This design was run with modified .lib files in place of the original ASAP7 PDK's. Gate delays, capacitances and power were changed (see the excerpt below), so these are not the results of the original ASAP7. The PDK's .lef, .gds and wire RC files are unchanged.

[config.mk]
export PLATFORM = asap7
export DESIGN_NAME = mult_nxn_fast
export DESIGN_NICKNAME = d
export VERILOG_FILES = /design/src/rtl/mult_pkg.sv /design/src/rtl/mult_nxn_fast_fsm.sv /design/src/rtl/mult_nxn_fast.sv
export SDC_FILE = /design/constraint.sdc
export NUM_CORES = 1
export LEC_CHECK = 0
export BUFFER_PORTS_ARGS = -buffer_cell BUFx2_ASAP7_75t_R
export CORE_MARGIN = 1
export CORE_UTILIZATION = 60
export CORNER = TC
export CTS_CLUSTER_SIZE = 25
export DETAILED_ROUTE_END_ITERATION = 7
export GPL_TIMING_DRIVEN = 1
export PLACE_DENSITY = 0.8
export SKIP_CTS_REPAIR_TIMING = 1
export SLEW_MARGIN = 20
export SYNTH_ARGS = -nofsm -noshare
export SYNTH_HDL_FRONTEND = slang
export SYNTH_SLANG_ARGS = --single-unit
export TC_NLDM_LIB_FILES = /design/modified/asap7sc7p5t_AO_RVT_TT_nldm_211120.lib /design/modified/asap7sc7p5t_INVBUF_RVT_TT_nldm_220122.lib /design/modified/asap7sc7p5t_OA_RVT_TT_nldm_211120.lib /design/modified/asap7sc7p5t_SIMPLE_RVT_TT_nldm_211120.lib /design/modified/asap7sc7p5t_SEQ_RVT_TT_nldm_220123.lib
[constraint.sdc]
# times in ps, capacitances in fF
create_clock -name clk -period 1780 [get_ports clk]
set_clock_uncertainty 20 [all_clocks]
set_input_delay 178 -clock clk [delete_from_list [all_inputs] [get_ports clk]]
set_output_delay 178 -clock clk [all_outputs]
set_load 3 [all_outputs]
[src/rtl/mult_pkg.sv]
// Shared types and sizing helpers for the word-serial N x N multiplier.
package mult_pkg;

    localparam int W_DEFAULT = 32;
    localparam int K_DEFAULT = 16;

    typedef enum logic [1:0] {
        IDLE,
        MAC,
        DONE
    } state_t;

    function automatic int idx_w(input int n);
        return (n > 1) ? $clog2(n) : 1;
    endfunction

    function automatic int cnt_w(input int n);
        return $clog2(n + 1);
    endfunction

endpackage

[src/rtl/mult_nxn_fast_fsm.sv]
// Control FSM: walks word pairs (i, j) with j innermost, bounded by na/nb.
module mult_nxn_fast_fsm
    import mult_pkg::*;
#(
    parameter int N = 2,
    localparam int IW = idx_w(N),
    localparam int NW = cnt_w(N)
) (
    input  logic          clk,
    input  logic          reset_n,
    input  logic          start,
    input  logic [NW-1:0] na,
    input  logic [NW-1:0] nb,
    output logic          busy,
    output logic          done,
    output logic          clr_prod,
    output logic          upd_prod,
    output logic [IW-1:0] i,
    output logic [IW-1:0] j
);

    state_t        state_q;
    logic          busy_q;
    logic          done_q;
    logic [IW-1:0] i_q;
    logic [IW-1:0] j_q;
    logic          i_last;
    logic          j_last;

    assign i_last = (NW'(i_q) + NW'(1)) == na;
    assign j_last = (NW'(j_q) + NW'(1)) == nb;

    always_ff @(posedge clk or negedge reset_n) begin
        if (!reset_n) begin
            state_q <= IDLE;
            busy_q  <= 1'b0;
            done_q  <= 1'b0;
            i_q     <= '0;
            j_q     <= '0;
        end else begin
            unique case (state_q)
                IDLE: begin
                    if (start) begin
                        state_q <= MAC;
                        busy_q  <= 1'b1;
                        i_q     <= '0;
                        j_q     <= '0;
                    end
                end
                MAC: begin
                    if (j_last) begin
                        j_q <= '0;
                        if (i_last) begin
                            state_q <= DONE;
                            done_q  <= 1'b1;
                            i_q     <= '0;
                        end else begin
                            i_q <= i_q + IW'(1);
                        end
                    end else begin
                        j_q <= j_q + IW'(1);
                    end
                end
                DONE: begin
                    state_q <= IDLE;
                    busy_q  <= 1'b0;
                    done_q  <= 1'b0;
                end
                default: begin
                    state_q <= IDLE;
                    busy_q  <= 1'b0;
                    done_q  <= 1'b0;
                end
            endcase
        end
    end

    assign busy     = busy_q;
    assign done     = done_q;
    assign clr_prod = (state_q == IDLE) && start;
    assign upd_prod = (state_q == MAC);
    assign i        = i_q;
    assign j        = j_q;

endmodule

[src/rtl/mult_nxn_fast.sv]
// Word-serial unsigned multiplier: one K x K partial product per cycle,
// skipping word pairs above the highest nonzero word of either operand.
module mult_nxn_fast
    import mult_pkg::*;
#(
    parameter int W = W_DEFAULT,
    parameter int K = K_DEFAULT
) (
    input  logic           clk,
    input  logic           reset_n,
    input  logic           start,
    input  logic [W-1:0]   a,
    input  logic [W-1:0]   b,
    output logic           busy,
    output logic           done,
    output logic [2*W-1:0] product
);

    localparam int N  = W / K;
    localparam int IW = idx_w(N);
    localparam int NW = cnt_w(N);

    logic [W-1:0]   a_q;
    logic [W-1:0]   b_q;
    logic [NW-1:0]  na_q;
    logic [NW-1:0]  nb_q;
    logic [NW-1:0]  na_d;
    logic [NW-1:0]  nb_d;
    logic [2*W-1:0] prod_q;
    logic [2*W-1:0] prod_d;
    logic [K-1:0]   a_word;
    logic [K-1:0]   b_word;
    logic [2*K-1:0] pp;
    logic [2*W-1:0] term;
    logic           clr_prod;
    logic           upd_prod;
    logic [IW-1:0]  i;
    logic [IW-1:0]  j;

    mult_nxn_fast_fsm #(.N(N)) u_fsm (
        .clk      (clk),
        .reset_n  (reset_n),
        .start    (start),
        .na       (na_q),
        .nb       (nb_q),
        .busy     (busy),
        .done     (done),
        .clr_prod (clr_prod),
        .upd_prod (upd_prod),
        .i        (i),
        .j        (j)
    );

    // Active word count = index of highest nonzero word + 1 (1 for zero).
    always_comb begin
        na_d = NW'(1);
        nb_d = NW'(1);
        for (int k = 0; k < N; k++) begin
            if (a[k*K +: K] != '0) na_d = NW'(k + 1);
            if (b[k*K +: K] != '0) nb_d = NW'(k + 1);
        end
    end

    always_comb begin
        a_word = a_q[K*int'(i) +: K];
        b_word = b_q[K*int'(j) +: K];
        pp     = (2*K)'(a_word) * (2*K)'(b_word);
        term   = (2*W)'(pp) << (K * (int'(i) + int'(j)));
        prod_d = prod_q;
        if (clr_prod) begin
            prod_d = '0;
        end else if (upd_prod) begin
            prod_d = prod_q + term;
        end
    end

    always_ff @(posedge clk or negedge reset_n) begin
        if (!reset_n) begin
            a_q    <= '0;
            b_q    <= '0;
            na_q   <= NW'(1);
            nb_q   <= NW'(1);
            prod_q <= '0;
        end else begin
            prod_q <= prod_d;
            if (clr_prod) begin
                a_q  <= a;
                b_q  <= b;
                na_q <= na_d;
                nb_q <= nb_d;
            end
        end
    end

    assign product = prod_q;

endmodule
[asap7_excerpts/config.mk]
# From asap7/config.mk (excerpt)
# The design's config.mk overrides what is set with ?=.
export DONT_USE_CELLS          = *x1p*_ASAP7* *xp*_ASAP7*
export DONT_USE_CELLS          += SDF* ICG*
export IO_PLACER_H             ?= M4
export IO_PLACER_V             ?= M5
export MIN_ROUTING_LAYER       ?= M2
export MIN_CLK_ROUTING_LAYER   ?= M4
export MAX_ROUTING_LAYER       ?= M7
[asap7_excerpts/tech.lef]
# From asap7/lef/asap7_tech_1x_201209.lef (excerpt)
LAYER M2
  TYPE ROUTING ;
  DIRECTION HORIZONTAL ;
  WIDTH 0.018 ;
  PITCH 0.045 0.036 ;
END M2
LAYER M3
  TYPE ROUTING ;
  DIRECTION VERTICAL ;
  PITCH 0.036 ;
  WIDTH 0.018 ;
END M3
LAYER M4
  TYPE ROUTING ;
  DIRECTION HORIZONTAL ;
  PITCH 0.048 ;
  WIDTH 0.024 ;
END M4
LAYER M5
  TYPE ROUTING ;
  DIRECTION VERTICAL ;
  PITCH 0.048 ;
  WIDTH 0.024 ;
END M5
LAYER M6
  TYPE ROUTING ;
  DIRECTION HORIZONTAL ;
  PITCH 0.064 ;
  WIDTH 0.032 ;
END M6
LAYER M7
  TYPE ROUTING ;
  DIRECTION VERTICAL ;
  PITCH 0.064 ;
  WIDTH 0.032 ;
  TYPE ROUTING ;
  DIRECTION VERTICAL ;
END M7
# From asap7/lef/asap7sc7p5t_28_R_1x_220121a.lef (excerpt)
SITE asap7sc7p5t
  CLASS CORE ;
  SIZE 0.054 BY 0.270 ;
END asap7sc7p5t
[asap7_excerpts/setRC.tcl]
# From asap7/setRC.tcl (excerpt)
# kohm/um and fF/um, for estimates until the routed wires are extracted.
set_layer_rc -layer M2 -resistance 4.62311E-02 -capacitance 1.84542E-01
set_layer_rc -layer M3 -resistance 3.63251E-02 -capacitance 1.53955E-01
set_layer_rc -layer M4 -resistance 2.03083E-02 -capacitance 1.89434E-01
set_layer_rc -layer M5 -resistance 1.93005E-02 -capacitance 1.71593E-01
set_layer_rc -layer M6 -resistance 1.18619E-02 -capacitance 1.76146E-01
set_layer_rc -layer M7 -resistance 1.25311E-02 -capacitance 1.47030E-01
set_wire_rc -signal -resistance 3.23151E-02 -capacitance 1.73323E-01
set_wire_rc -clock -resistance 5.13971E-02 -capacitance 1.44549E-01
[asap7_excerpts/modified/cells.lib]
/* Modified .lib (not the original ASAP7 values) */
/* Excerpt of the modified library that the flow read. Cells: for some kinds of gate, the type with
   the most total area after synthesis of run 1. Some cells of the worst setup path after synthesis
   of run 1 are included. Delay tables are given for some arcs of that path, cut to the rows and
   columns near its slews and loads. Of an arc's conditions, only those that set its delay on the
   path are kept. Further tables are examples, with their first few index points only. All files
   have the units and conditions of the first. Other cells, attributes and tables are omitted. */
/* /design/modified/asap7sc7p5t_AO_RVT_TT_nldm_211120.lib (modified) */
library (asap7sc7p5t_AO_RVT_TT_nldm_211120) {
  delay_model : table_lookup;
  capacitive_load_unit (1,ff);
  leakage_power_unit : "1pW";
  time_unit : "1ps";
  voltage_unit : "1V";
  input_threshold_pct_fall : 50;
  input_threshold_pct_rise : 50;
  nom_voltage : 0.7;
  output_threshold_pct_fall : 50;
  output_threshold_pct_rise : 50;
  slew_lower_threshold_pct_fall : 10;
  slew_lower_threshold_pct_rise : 10;
  slew_upper_threshold_pct_fall : 90;
  slew_upper_threshold_pct_rise : 90;
  lu_table_template (delay_template_7x7_x1) {
    variable_1 : input_net_transition;
    variable_2 : total_output_net_capacitance;
  }
  cell (AO21x1_ASAP7_75t_R) {
    area : 0.08748;
    leakage_power () {
      value : 115.266;
    }
    pin (Y) {
      direction : output;
      function : "(A1 * A2) + (B)";
      timing () {
        related_pin : "B";
        timing_sense : positive_unate;
        timing_type : combinational;
        when : "(!A1 * A2)";
        cell_fall (delay_template_7x7_x1) {
          index_1 ("10, 20, 40");
          index_2 ("0.72, 1.44");
          values ( \
            "18.0879, 20.5901", \
            "20.1863, 22.6719", \
            "23.7322, 26.3016" \
          );
        }
      }
    }
    pin (A1) {
      direction : input;
      capacitance : 0.639429;
    }
    pin (A2) {
      direction : input;
      capacitance : 0.655523;
    }
    pin (B) {
      direction : input;
      capacitance : 0.656348;
    }
  }
}
/* /design/modified/asap7sc7p5t_INVBUF_RVT_TT_nldm_220122.lib (modified) */
library (asap7sc7p5t_INVBUF_RVT_TT_nldm_211120) {
  lu_table_template (delay_template_7x7_x1) {
    variable_1 : input_net_transition;
    variable_2 : total_output_net_capacitance;
  }
  cell (BUFx2_ASAP7_75t_R) {
    area : 0.0729;
    leakage_power () {
      value : 137.79;
    }
    pin (Y) {
      direction : output;
      function : "A";
      timing () {
        related_pin : "A";
        timing_sense : positive_unate;
        timing_type : combinational;
        cell_rise (delay_template_7x7_x1) {
          index_1 ("5, 10, 20, 40, 80");
          index_2 ("5.76, 11.52");
          values ( \
            "28.6648, 41.1673", \
            "30.6514, 43.0795", \
            "34.0579, 46.4831", \
            "40.0927, 52.5711", \
            "48.1842, 60.7296" \
          );
        }
      }
    }
    pin (A) {
      direction : input;
      capacitance : 0.582364;
    }
  }
  cell (INVx1_ASAP7_75t_R) {
    area : 0.04374;
    leakage_power () {
      value : 24.5562;
    }
    pin (Y) {
      direction : output;
      function : "!A";
      timing () {
        related_pin : "A";
        timing_sense : negative_unate;
        timing_type : combinational;
        cell_rise (delay_template_7x7_x1) {
          index_1 ("10, 20, 40");
          index_2 ("0.72, 1.44, 2.88");
          values ( \
            "7.22047, 9.6412, 14.3697", \
            "9.62236, 12.6729, 17.5666", \
            "13.0226, 17.1798, 23.436" \
          );
        }
      }
    }
    pin (A) {
      direction : input;
      capacitance : 0.60133;
    }
  }
}
/* /design/modified/asap7sc7p5t_OA_RVT_TT_nldm_211120.lib (modified) */
library (asap7sc7p5t_OA_RVT_TT_nldm_211120) {
  lu_table_template (delay_template_7x7_x1) {
    variable_1 : input_net_transition;
    variable_2 : total_output_net_capacitance;
  }
  cell (OA21x2_ASAP7_75t_R) {
    area : 0.10206;
    leakage_power () {
      value : 160.04;
    }
    pin (Y) {
      direction : output;
      function : "(A1 * B) + (A2 * B)";
    }
    pin (A1) {
      direction : input;
      capacitance : 0.54359;
    }
    pin (A2) {
      direction : input;
      capacitance : 0.573193;
    }
    pin (B) {
      direction : input;
      capacitance : 0.561201;
    }
  }
  cell (OA31x2_ASAP7_75t_R) {
    area : 0.2187;
    pin (Y) {
      direction : output;
      function : "(A1 * B1) + (A2 * B1) + (A3 * B1)";
      timing () {
        related_pin : "A1";
        timing_sense : positive_unate;
        timing_type : combinational;
        cell_fall (delay_template_7x7_x1) {
          index_1 ("5, 10, 20, 40");
          index_2 ("1.44, 2.88");
          values ( \
            "23.1529, 26.5177", \
            "24.2657, 27.6317", \
            "26.1951, 29.5511", \
            "29.4587, 32.8836" \
          );
        }
      }
    }
    pin (A1) {
      direction : input;
      capacitance : 0.864121;
    }
    pin (A2) {
      direction : input;
      capacitance : 0.868591;
    }
    pin (A3) {
      direction : input;
      capacitance : 1.04237;
    }
    pin (B1) {
      direction : input;
      capacitance : 0.491764;
    }
  }
}
/* /design/modified/asap7sc7p5t_SIMPLE_RVT_TT_nldm_211120.lib (modified) */
library (asap7sc7p5t_SIMPLE_RVT_TT_nldm_211120) {
  lu_table_template (delay_template_7x7_x1) {
    variable_1 : input_net_transition;
    variable_2 : total_output_net_capacitance;
  }
  power_lut_template (power_template_7x7_x1) {
    variable_1 : input_transition_time;
    variable_2 : total_output_net_capacitance;
  }
  cell (AND2x2_ASAP7_75t_R) {
    area : 0.08748;
    leakage_power () {
      value : 70.3994;
    }
    pin (Y) {
      direction : output;
      function : "(A * B)";
    }
    pin (A) {
      direction : input;
      capacitance : 0.439827;
    }
    pin (B) {
      direction : input;
      capacitance : 0.478953;
    }
  }
  cell (AND4x1_ASAP7_75t_R) {
    area : 0.10206;
    pin (Y) {
      direction : output;
      function : "(A * B * C * D)";
      timing () {
        related_pin : "B";
        timing_sense : positive_unate;
        timing_type : combinational;
        cell_fall (delay_template_7x7_x1) {
          index_1 ("5, 10, 20");
          index_2 ("1.44, 2.88");
          values ( \
            "13.2321, 16.9449", \
            "14.6659, 18.388", \
            "17.2713, 20.9833" \
          );
        }
      }
    }
    pin (A) {
      direction : input;
      capacitance : 0.541104;
    }
    pin (B) {
      direction : input;
      capacitance : 0.502794;
    }
    pin (C) {
      direction : input;
      capacitance : 0.499867;
    }
    pin (D) {
      direction : input;
      capacitance : 0.516679;
    }
  }
  cell (FAx1_ASAP7_75t_R) {
    area : 0.20412;
    leakage_power () {
      value : 97.6069;
    }
    pin (CON) {
      direction : output;
      function : "(!A * !B) + (!A * !CI) + (!B * !CI)";
      timing () {
        related_pin : "B";
        timing_sense : negative_unate;
        timing_type : combinational;
        when : "(!A * CI)";
        cell_rise (delay_template_7x7_x1) {
          index_1 ("10, 20, 40");
          index_2 ("1.44, 2.88");
          values ( \
            "27.0285, 38.1065", \
            "30.1265, 41.211", \
            "36.2672, 47.3534" \
          );
        }
      }
      internal_power () {
        related_pin : "CI";
        when : "(!A * B)";
        rise_power (power_template_7x7_x1) {
          index_1 ("5, 10, 20");
          index_2 ("0.72, 1.44");
          values ( \
            "0.225405, 0.22628", \
            "0.223811, 0.224581", \
            "0.218946, 0.221282" \
          );
        }
      }
    }
    pin (SN) {
      direction : output;
      function : "(A * B * !CI) + (A * !B * CI) + (!A * B * CI) + (!A * !B * !CI)";
    }
    pin (A) {
      direction : input;
      capacitance : 1.71734;
    }
    pin (B) {
      direction : input;
      capacitance : 1.87691;
    }
    pin (CI) {
      direction : input;
      capacitance : 1.40479;
    }
  }
  cell (NAND2x1_ASAP7_75t_R) {
    area : 0.08748;
    leakage_power () {
      value : 43.793;
    }
    pin (Y) {
      direction : output;
      function : "(!A) + (!B)";
      timing () {
        related_pin : "A";
        timing_sense : negative_unate;
        timing_type : combinational;
        cell_rise (delay_template_7x7_x1) {
          index_1 ("5, 10");
          index_2 ("0.72, 1.44, 2.88");
          values ( \
            "11.8299, 15.2091, 21.8", \
            "13.7854, 17.2756, 23.8445" \
          );
        }
      }
    }
    pin (A) {
      direction : input;
      capacitance : 1.04959;
    }
    pin (B) {
      direction : input;
      capacitance : 1.04975;
    }
  }
  cell (NOR2x1_ASAP7_75t_R) {
    area : 0.08748;
    leakage_power () {
      value : 78.7803;
    }
    pin (Y) {
      direction : output;
      function : "(!A * !B)";
      timing () {
        related_pin : "A";
        timing_sense : negative_unate;
        timing_type : combinational;
        cell_fall (delay_template_7x7_x1) {
          index_1 ("40, 80");
          index_2 ("1.44, 2.88, 5.76");
          values ( \
            "18.6914, 23.8553, 32.1169", \
            "24.9972, 32.1286, 43.2081" \
          );
        }
      }
    }
    pin (A) {
      direction : input;
      capacitance : 1.23167;
    }
    pin (B) {
      direction : input;
      capacitance : 1.25113;
    }
  }
  cell (OR2x2_ASAP7_75t_R) {
    area : 0.08748;
    leakage_power () {
      value : 135.167;
    }
    pin (Y) {
      direction : output;
      function : "(A) + (B)";
    }
    pin (A) {
      direction : input;
      capacitance : 0.435777;
    }
    pin (B) {
      direction : input;
      capacitance : 0.447857;
    }
  }
  cell (OR3x1_ASAP7_75t_R) {
    area : 0.08748;
    pin (Y) {
      direction : output;
      function : "(A) + (B) + (C)";
      timing () {
        related_pin : "A";
        timing_sense : positive_unate;
        timing_type : combinational;
        cell_fall (delay_template_7x7_x1) {
          index_1 ("20, 40, 80");
          index_2 ("0.72, 1.44, 2.88");
          values ( \
            "26.9869, 30.251, 35.6326", \
            "31.9666, 35.3045, 40.7442", \
            "39.3996, 42.817, 48.4105" \
          );
        }
      }
    }
    pin (A) {
      direction : input;
      capacitance : 0.508698;
    }
    pin (B) {
      direction : input;
      capacitance : 0.475633;
    }
    pin (C) {
      direction : input;
      capacitance : 0.475879;
    }
  }
  cell (TIEHIx1_ASAP7_75t_R) {
    area : 0.04374;
    leakage_power () {
      value : 0.517331;
    }
    pin (H) {
      direction : output;
      function : "1";
    }
  }
  cell (XNOR2x2_ASAP7_75t_R) {
    area : 0.16038;
    leakage_power () {
      value : 193.96;
    }
    pin (Y) {
      direction : output;
      function : "(A * B) + (!A * !B)";
      internal_power () {
        related_pin : "B";
        when : "!A";
        rise_power (power_template_7x7_x1) {
          index_1 ("5, 10, 20");
          index_2 ("1.44, 2.88, 5.76");
          values ( \
            "0.646392, 0.656738, 0.666905", \
            "0.641166, 0.651083, 0.660878", \
            "0.633471, 0.643388, 0.653739" \
          );
        }
      }
    }
    pin (A) {
      direction : input;
      capacitance : 1.08937;
    }
    pin (B) {
      direction : input;
      capacitance : 1.05319;
    }
  }
  cell (XOR2x2_ASAP7_75t_R) {
    area : 0.16038;
    pin (Y) {
      direction : output;
      function : "(A * !B) + (!A * B)";
      timing () {
        related_pin : "B";
        timing_sense : positive_unate;
        timing_type : combinational;
        when : "!A";
        cell_fall (delay_template_7x7_x1) {
          index_1 ("10, 20");
          index_2 ("1.44, 2.88");
          values ( \
            "32.9047, 37.2083", \
            "36.058, 40.3652" \
          );
        }
      }
    }
    pin (A) {
      direction : input;
      capacitance : 1.03134;
    }
    pin (B) {
      direction : input;
      capacitance : 1.08867;
    }
  }
}
/* /design/modified/asap7sc7p5t_SEQ_RVT_TT_nldm_220123.lib (modified) */
library (asap7sc7p5t_SEQ_RVT_TT_nldm_220123) {
  lu_table_template (delay_template_7x7) {
    variable_1 : input_net_transition;
    variable_2 : total_output_net_capacitance;
  }
  power_lut_template (passive_power_template_7x1) {
    variable_1 : input_transition_time;
  }
  cell (DFFASRHQNx1_ASAP7_75t_R) {
    area : 0.37908;
    leakage_power () {
      value : 230.844;
    }
    pin (QN) {
      direction : output;
      function : "IQN";
      timing () {
        related_pin : "CLK";
        timing_sense : non_unate;
        timing_type : rising_edge;
        cell_fall (delay_template_7x7) {
          index_1 ("5, 10");
          index_2 ("1.44, 2.88, 5.76");
          values ( \
            "70.3409, 81.3315, 97.5808", \
            "72.4281, 83.4239, 99.6731" \
          );
        }
      }
    }
    pin (CLK) {
      direction : input;
      capacitance : 0.564737;
      internal_power () {
        when : "(!D * !RESETN * !SETN * !QN)";
        rise_power (passive_power_template_7x1) {
          index_1 ("5, 10, 20");
          values ( \
            "0.237642, 0.235056, 0.230713" \
          );
        }
      }
    }
    pin (D) {
      direction : input;
      capacitance : 0.685248;
    }
    pin (RESETN) {
      direction : input;
      capacitance : 0.902544;
    }
    pin (SETN) {
      direction : input;
      capacitance : 1.31693;
    }
    ff (IQN,IQNN) {
      clear : "!SETN";
      clocked_on : "CLK";
      next_state : "!D";
      preset : "!RESETN";
    }
  }
}
(results with the modified .lib)
# Cells and area after synthesis of run 1, for the excerpt's cell types

Cells by type:

| cell type        | number | total area (µm²) |
|---|---|---|
| DFFASRHQNx1      | 138    | 52.313 |
| FAx1             | 188    | 38.375 |
| XNOR2x2          | 152    | 24.378 |
| NOR2x1           | 277    | 24.232 |
| INVx1            | 395    | 17.277 |
| AO21x1           | 193    | 16.884 |
| OR2x2            | 150    | 13.122 |
| AND2x2           | 140    | 12.247 |
| NAND2x1          | 118    | 10.323 |
| XOR2x2           | 64     | 10.264 |
| OA21x2           | 94     | 9.594 |
| BUFx2            | 131    | 9.550 |
| OR3x1            | 108    | 9.448 |
| OA31x2           | 22     | 4.811 |
| AND4x1           | 22     | 2.245 |
| TIEHIx1          | 1      | 0.044 |
| other types (30) | 527    | 66.645 |
| total            | 2720   | 321.751 |

# Cell delays on the worst setup path before layout of run 1

No wires, ideal clock.

Path type: register to register
Launch clock arrival: 0.0 ps

Arcs:

| cell type      | arc     | edge in and out | slew at the input (ps) | load capacitance (fF) | arc delay (ps) | output arrival (ps) |
|---|---|---|---|---|---|---|
| DFFASRHQNx1    | CLK->QN | rise->fall      | 0.0                    | 1.72                  | 70.4           | 70.4 |
| INVx1          | A->Y    | fall->rise      | 36.0                   | 1.22                  | 15.1           | 85.4 |
| BUFx2          | A->Y    | rise->rise      | 17.1                   | 7.76                  | 37.4           | 122.8 |
| BUFx2          | A->Y    | rise->rise      | 40.6                   | 6.48                  | 41.8           | 164.6 |
| BUFx2          | A->Y    | rise->rise      | 35.1                   | 7.54                  | 42.5           | 207.0 |
| AO21x1         | A1->Y   | rise->rise      | 39.9                   | 1.77                  | 22.9           | 230.0 |
| BUFx2          | A->Y    | rise->rise      | 16.7                   | 6.06                  | 33.6           | 263.5 |
| BUFx2          | A->Y    | rise->rise      | 32.6                   | 10.64                 | 48.4           | 312.0 |
| NOR2x1         | A->Y    | rise->fall      | 54.2                   | 1.88                  | 22.7           | 334.7 |
| FAx1           | B->CON  | fall->rise      | 23.7                   | 2.13                  | 36.5           | 371.2 |
| FAx1           | CON->SN | rise->fall      | 55.3                   | 0.60                  | 18.9           | 390.1 |
| INVx1          | A->Y    | fall->rise      | 24.4                   | 1.88                  | 15.2           | 405.3 |
| (+16 left out) | n/a     | n/a             | n/a                    | n/a                   | n/a            | n/a |
| XNOR2x1        | B->Y    | fall->fall      | 18.8                   | 4.30                  | 39.7           | 970.9 |
| AOI22x1        | A2->Y   | fall->rise      | 39.8                   | 3.61                  | 27.9           | 998.9 |
| XNOR2x2        | B->Y    | rise->fall      | 36.8                   | 3.12                  | 54.4           | 1053.2 |
| OR3x1          | A->Y    | fall->fall      | 21.6                   | 2.13                  | 33.2           | 1086.5 |
| OR5x1          | D->Y    | fall->fall      | 19.4                   | 0.66                  | 43.1           | 1129.5 |
| AO21x1         | B->Y    | fall->fall      | 14.3                   | 1.03                  | 20.1           | 1149.6 |
| AND4x1         | B->Y    | fall->fall      | 9.8                    | 2.16                  | 16.5           | 1166.1 |
| OA21x2         | A1->Y   | fall->fall      | 13.5                   | 1.37                  | 24.5           | 1190.6 |
| OA31x2         | A1->Y   | fall->fall      | 10.6                   | 1.08                  | 23.5           | 1214.1 |
| XOR2x2         | B->Y    | fall->fall      | 11.6                   | 1.56                  | 33.7           | 1247.9 |
| OA211x2        | A2->Y   | fall->fall      | 15.0                   | 1.30                  | 32.3           | 1280.2 |
| AOI21x1        | B->Y    | fall->rise      | 14.4                   | 0.69                  | 10.6           | 1290.8 |

Data arrival time: 1290.8 ps
Data required time: 1731.0 ps
Slack: 440.2 ps

(results with the modified .lib)
==> results.md, run 1 <==
* 1st-iter DRT viols at 653
* # IOs at around 130
* Status: completed
* Least-Margin Pin Slew at 296 ps
* Finished Layout Cells at roughly 3100
* Internal reg-to-reg setup slack at 300 ps
* Synth top area share at 16.3%
* Synth Warn # at 1
* Worst path most repeated cell: FAx1
* Port bufs at between 100 and 150
* Top_reg_cell synth: DFFASRHQNx1
* Hold Vio Cnt, Final at 0
* Crit path arrival time at 1532 ps
* DRC at 0
* Setup tns final at 0 ps
* CP required at 1832 ps
* Grt total ovfl at 0
* Layout area overhead at 6.42%
* CTS Buffer Depth at 2
* Final WL at roughly 7.6 mm
* Post-synthesis async set-or-reset flop share at 100%
* Worst skew pair latency at 104 ps
* CP Class: reg2reg
* Clock Sinks at between 100 and 150
* Setup-failing EPs final at 0
* Post-DP Area at 333 sq um
* Clock transition at the registers of the reported paths at approximately 16 ps
* Fin util at about 65%
* Crit path time final at approximately 1500 ps
* Die width at 25.2 microns
* HP Class: reg2reg
* Final Max Slew Viols at 0
* Post-DP HPWL at just over 6 mm
* Crit Path Max Fanout at 30
* CTS H-tree lvls at 4
* Synth Instances at approximately 2700
* Vias at 24500
* Die H at approximately 25 microns
* All-Layer GR Usage at approximately 15%
* Synthesized cell area at 322 sq um
* Slew Limit Headroom at 7.63%
* Initial core utilization at 60.7%
* Pre-antenna DRT Iters at 4
* Final ANT Viol Nets at 0
* Number of global-route vias before repair at 22200
* Dpl cells at a little over 3000
* CTS tree: done
* Die area at 633 sq um
* Num CTS Buffers at 17
* WL/cell at 2.47 microns
* Largest area contributor in the netlist: DFFASRHQNx1
* Share of cells above drive strength 1 at 32.2%
* Number of cell rows at 85
* Clk root buf: BUFx8
* GPL Wtd Cong at 0.625
* Core ar. at 530 sq um
* Number of synthesized register bits at 138
* Period utilization at 83.2%
* Endpoint class of the critical path: flop
* Crit start category: flop
* Distinct cell type count after synthesis at 46
* Most common cell after layout, fill and taps aside: INVx1
* Avg Cell Area, Syn at between 0.1 and 0.15 sq um
* Final non-filler cell area at about 340 sq um
* First-pass GRT wire length at 11.8 mm
* Commonest cells after routing, fill and taps aside: INVx1, NOR2x1, AO21x1, FAx1, XNOR2x2
* Largest net degree at the start of global routing at 115
* Post-synthesis sequential area ratio at 16.3%
* Top post-synthesis cells by area: DFFASRHQNx1, FAx1, XNOR2x2
* Number of antenna diodes at 0
* Fin nets at between 3000 and 4000
* Slowest stage delay, CP at 145 ps
* RSZ-0062 raised after global routing: false
* DR vias/cell at around 8
* Max-Cap Viols at 0
* Slowest CP cell: FAx1
* Fmax at between 600 and 700 MHz
## cell families (layout without fill, tap and decap cells)
kind of cell | Yosys count | after routing | share of synthesized area (%)
AND/OR/NAND/NOR | 981 | 981 | 27.7
XOR/XNOR | 231 | 231 | 11.6
AO/OA/AOI/OAI | 582 | 582 | 21.3
adder cells (fa/ha/maj) | 252 | 252 | 14.5
buffers and inverters | 535 | 573 | 8.57
other | 1 | 138 | 0.0136
flip-flops | 138 | 138 | 16.3
## cell type report
class	count	area (sq um)
multi-input cells	2046	242
repair buffers	145	11.8
flip-flops and latches	138	52.3
clock inverters	15	2.86
well taps	170	4.96
fillers	2770	188
clock buffers	17	5.31
tie cells	138	6.04
inverters	396	17.3
## critical path: cells and delay by family (launching register included)
kind | cells | cell delay, ps
adder cells (fa/ha/maj) | 6 | 382
AO/OA/AOI/OAI | 10 | 324
XOR/XNOR | 4 | 234
buffers and inverters | 6 | 218
AND/OR/NAND/NOR | 5 | 172
flip-flops | 1 | 68
## through the flow
step           setup WS (ps)  hold slack (ps)
2_1_floorplan            440             44.7
3_3_place_gp             351             46.6
3_5_place_dp             323             48.7
4_1_cts                  317             48.2
5_1_grt                  262             52.4
6_report                 300             48.5
## path summary, 6_finish.rpt
check / start / end / cells past startpoint
setup / recovery: u_fsm.j / product[46] / 31
hold / removal: product[17] / product[17] / 1
setup reg to reg: u_fsm.j / product[46] / 31
hold reg to reg: product[17] / product[17] / 1
max in group asynchronous: reset_n / nb_q[0] / 2
min in group asynchronous: reset_n / product[45] / 1
## cells in the mapped netlist (11+ instances only)
| cell type | n |
|---|---|
| INVx1 | 395 |
| NOR2x1 | 277 |
| AO21x1 | 193 |
| FAx1 | 188 |
| XNOR2x2 | 152 |
| OR2x2 | 150 |
| AND2x2 | 140 |
| DFFASRHQNx1 | 138 |
| BUFx2 | 131 |
| NAND2x1 | 118 |
| OR3x1 | 108 |
| OA21x2 | 94 |
| AND3x1 | 81 |
| OAI21x1 | 78 |
| MAJx2 | 64 |
| XOR2x2 | 64 |
| AOI21x1 | 45 |
| OR4x1 | 43 |
| OA211x2 | 30 |
| AND4x1 | 22 |
| OA31x2 | 22 |
| AOI22x1 | 18 |
| AO22x1 | 16 |
| NAND3x1 | 16 |
| AO31x2 | 14 |
| XNOR2x1 | 14 |
| AO221x1 | 13 |
| AO32x1 | 12 |
| OAI22x1 | 11 |
## metal layers
| layer | wire length (microns) | track usage [%] | vias up |
|---|---|---|---|
| M1 | - | - | 8667 |
| M2 | 2380 | 32.2 | 13700 |
| M3 | 4050 | 31.8 | 1911 |
| M4 | 967 | 3.26 | 166 |
| M5 | 177 | 2.84 | 4 |
| M6 | 1 | 0 | 0 |
| M7 | 0 | 0 | - |
## registers in the layout (all words and copies together), names as in the netlist
register and cells:
a_q 32, b_q 32, na_q 2, nb_q 2, product 64, u_fsm.busy 1
u_fsm.done 1, u_fsm.i 1, u_fsm.j 1, u_fsm.state_q 2
Power of run 1 is not shown: default switching activity piles up to over one toggle a cycle in this logic, so the estimate is an artifact.
==> run 2, diff against run 1 <==
==> constraint.sdc (replaced) <==
# times in ps, capacitances in fF
create_clock -name clk -period 1380 [get_ports clk]
set_clock_uncertainty 20 [all_clocks]
set_input_delay 138 -clock clk [delete_from_list [all_inputs] [get_ports clk]]
set_output_delay 138 -clock clk [all_outputs]
set_load 3 [all_outputs]
(results with the modified .lib)
==> run 2 against run 1 <==
Routed wire length grew 2.7%. Final cell count is 1.5% higher. Clock-buffer cell count grew 1. Non-clock buffer count is 47 higher. Flip-flop and latch count is the same. Via count up 1.1%. Core utilization rose by 0.64 points. Design area up 1.0%. Register-to-register slack lost 270 ps. Maximum frequency up 9.7%. Sequential share of layout area down 0.15 points.
==> results.md, run 2 (synthesized netlist as in run 1, its figures left out) <==
* Crit path time final at approximately 1300 ps
* Final ANT Viol Nets at 0
* Pre-antenna DRT Iters at 6
* Number of global-route vias before repair at 22900
* Fmax at approximately 740 MHz
* WL/cell at around 2.5 microns
* Worst path most repeated cell: XNOR2x2
* Commonest cells after routing, fill and taps aside: INVx1, NOR2x1, AO21x1, FAx1, XNOR2x2
* Worst skew pair latency at roughly 100 ps
* Setup tns final at 0 ps
* Post-DP HPWL at 6.39 mm
* Period utilization at approximately 98%
* Final non-filler cell area at 346 sq um
* Setup-failing EPs final at 0
* Slowest stage delay, CP at 116 ps
* Grt total ovfl at 0
* Number of cell rows at 85
* Clock transition at the registers of the reported paths at 16 ps
* Slew Limit Headroom at 21.9%
* Die area at 633 sq um
* # IOs at 133
* CTS H-tree lvls at 4
* Least-Margin Pin Slew at 250 ps
* CTS Buffer Depth at 2
* Die H at 25.2 microns
* Fin nets at around 3200
* HP Class: in2reg
* Crit Path Max Fanout at 29
* Crit path arrival time at 1398 ps
* Vias at 24700
* CP required at 1429 ps
* Fill cells at 2742
* Final Max Slew Viols at 0
* DRC at 0
* 1st-iter DRT viols at 610
* Clk root buf: BUFx8
* RSZ-0062 raised after global routing: true
* CTS tree: done
* Layout area overhead at 7.48%
* Max FFs per register at 64
* Initial core utilization at just over 60%
* Die width at 25.2 microns
* Endpoint class of the critical path: flop
* Port bufs at around 130
* GPL Wtd Cong at 0.614
* Most common cell after layout, fill and taps aside: INVx1
* Final WL at about 7.8 mm
* First-pass GRT wire length at 12.1 mm
* Hold Vio Cnt, Final at 0
* Dpl cells at roughly 3100
* Num CTS Buffers at 17
* Largest net degree at the start of global routing at 74
* Finished Layout Cells at 3112
* Status: completed
* Number of antenna diodes at 0
* CP Class: reg2reg
* Share of cells above drive strength 1 at 33.3%
* Core ar. at between 500 and 600 sq um
* DR vias/cell at 7.95
* All-Layer GR Usage at 14.8%
* Clock Sinks at about 140
* Crit start category: flop
* Max-Cap Viols at 0
* Post-DP Area at 336 sq um
* Slowest CP cell: FAx1
## run 2: layout make-up
class	count	area, sq um	share of cell area, %
tie	138	6.04	1.75
timing repair buffer	192	15.6	4.52
clock buffer	18	5.38	1.56
tap	170	4.96	1.43
inverter	396	17.3	5.01
multi-input combinational	2046	242	69.9
clock inverter	14	2.38	0.687
sequential	138	52.3	15.1
## run 2: path summary, 6_finish.rpt
check	depth (start not counted)	end	slack [ps]	from
min in group asynchronous	1	product[45]	41	reset_n
max in group asynchronous	2	na_q[0]	1088	reset_n
min reg2reg	1	product[17]	47	product[17]
max	31	product[57]	31	u_fsm.j
max reg2reg	31	product[57]	31	u_fsm.j
min	2	a_q[10]	34	a[10]
## run 2: worst max-delay path: cells and delay by family (launching register included)
| kind | cells | cell delay [ps] |
|---|---|---|
| XOR/XNOR | 8 | 403 |
| buffers and inverters | 4 | 134 |
| flip-flops | 1 | 76 |
| AO/OA/AOI/OAI | 10 | 338 |
| adder cells (fa/ha/maj) | 3 | 199 |
| AND/OR/NAND/NOR | 6 | 128 |
## run 2: through the flow
| stage | utilization (%) | setup WS, ps | hold WS (ps) |
|---|---|---|---|
| floorplan | - | 40.2 | 44.7 |
| global placement | 63.4 | 31.0 | 46.7 |
| detailed placement | 63.4 | 18.2 | 47.3 |
| CTS | 64.8 | 18.0 | 26.9 |
| global route | 65.2 | -0.676 | 29.2 |
| finish | 65.2 | 30.5 | 34.0 |
## run 2: per-layer routing
layer	part of all wire [%]	GRT usage, %	wire, microns
M7	0	0	0
M6	0	0	0
M5	3.3	3.82	260
M4	13	3.21	981
M3	53	32.7	4140
M2	31	32.0	2400
Power of run 2 is left out for the same reason.
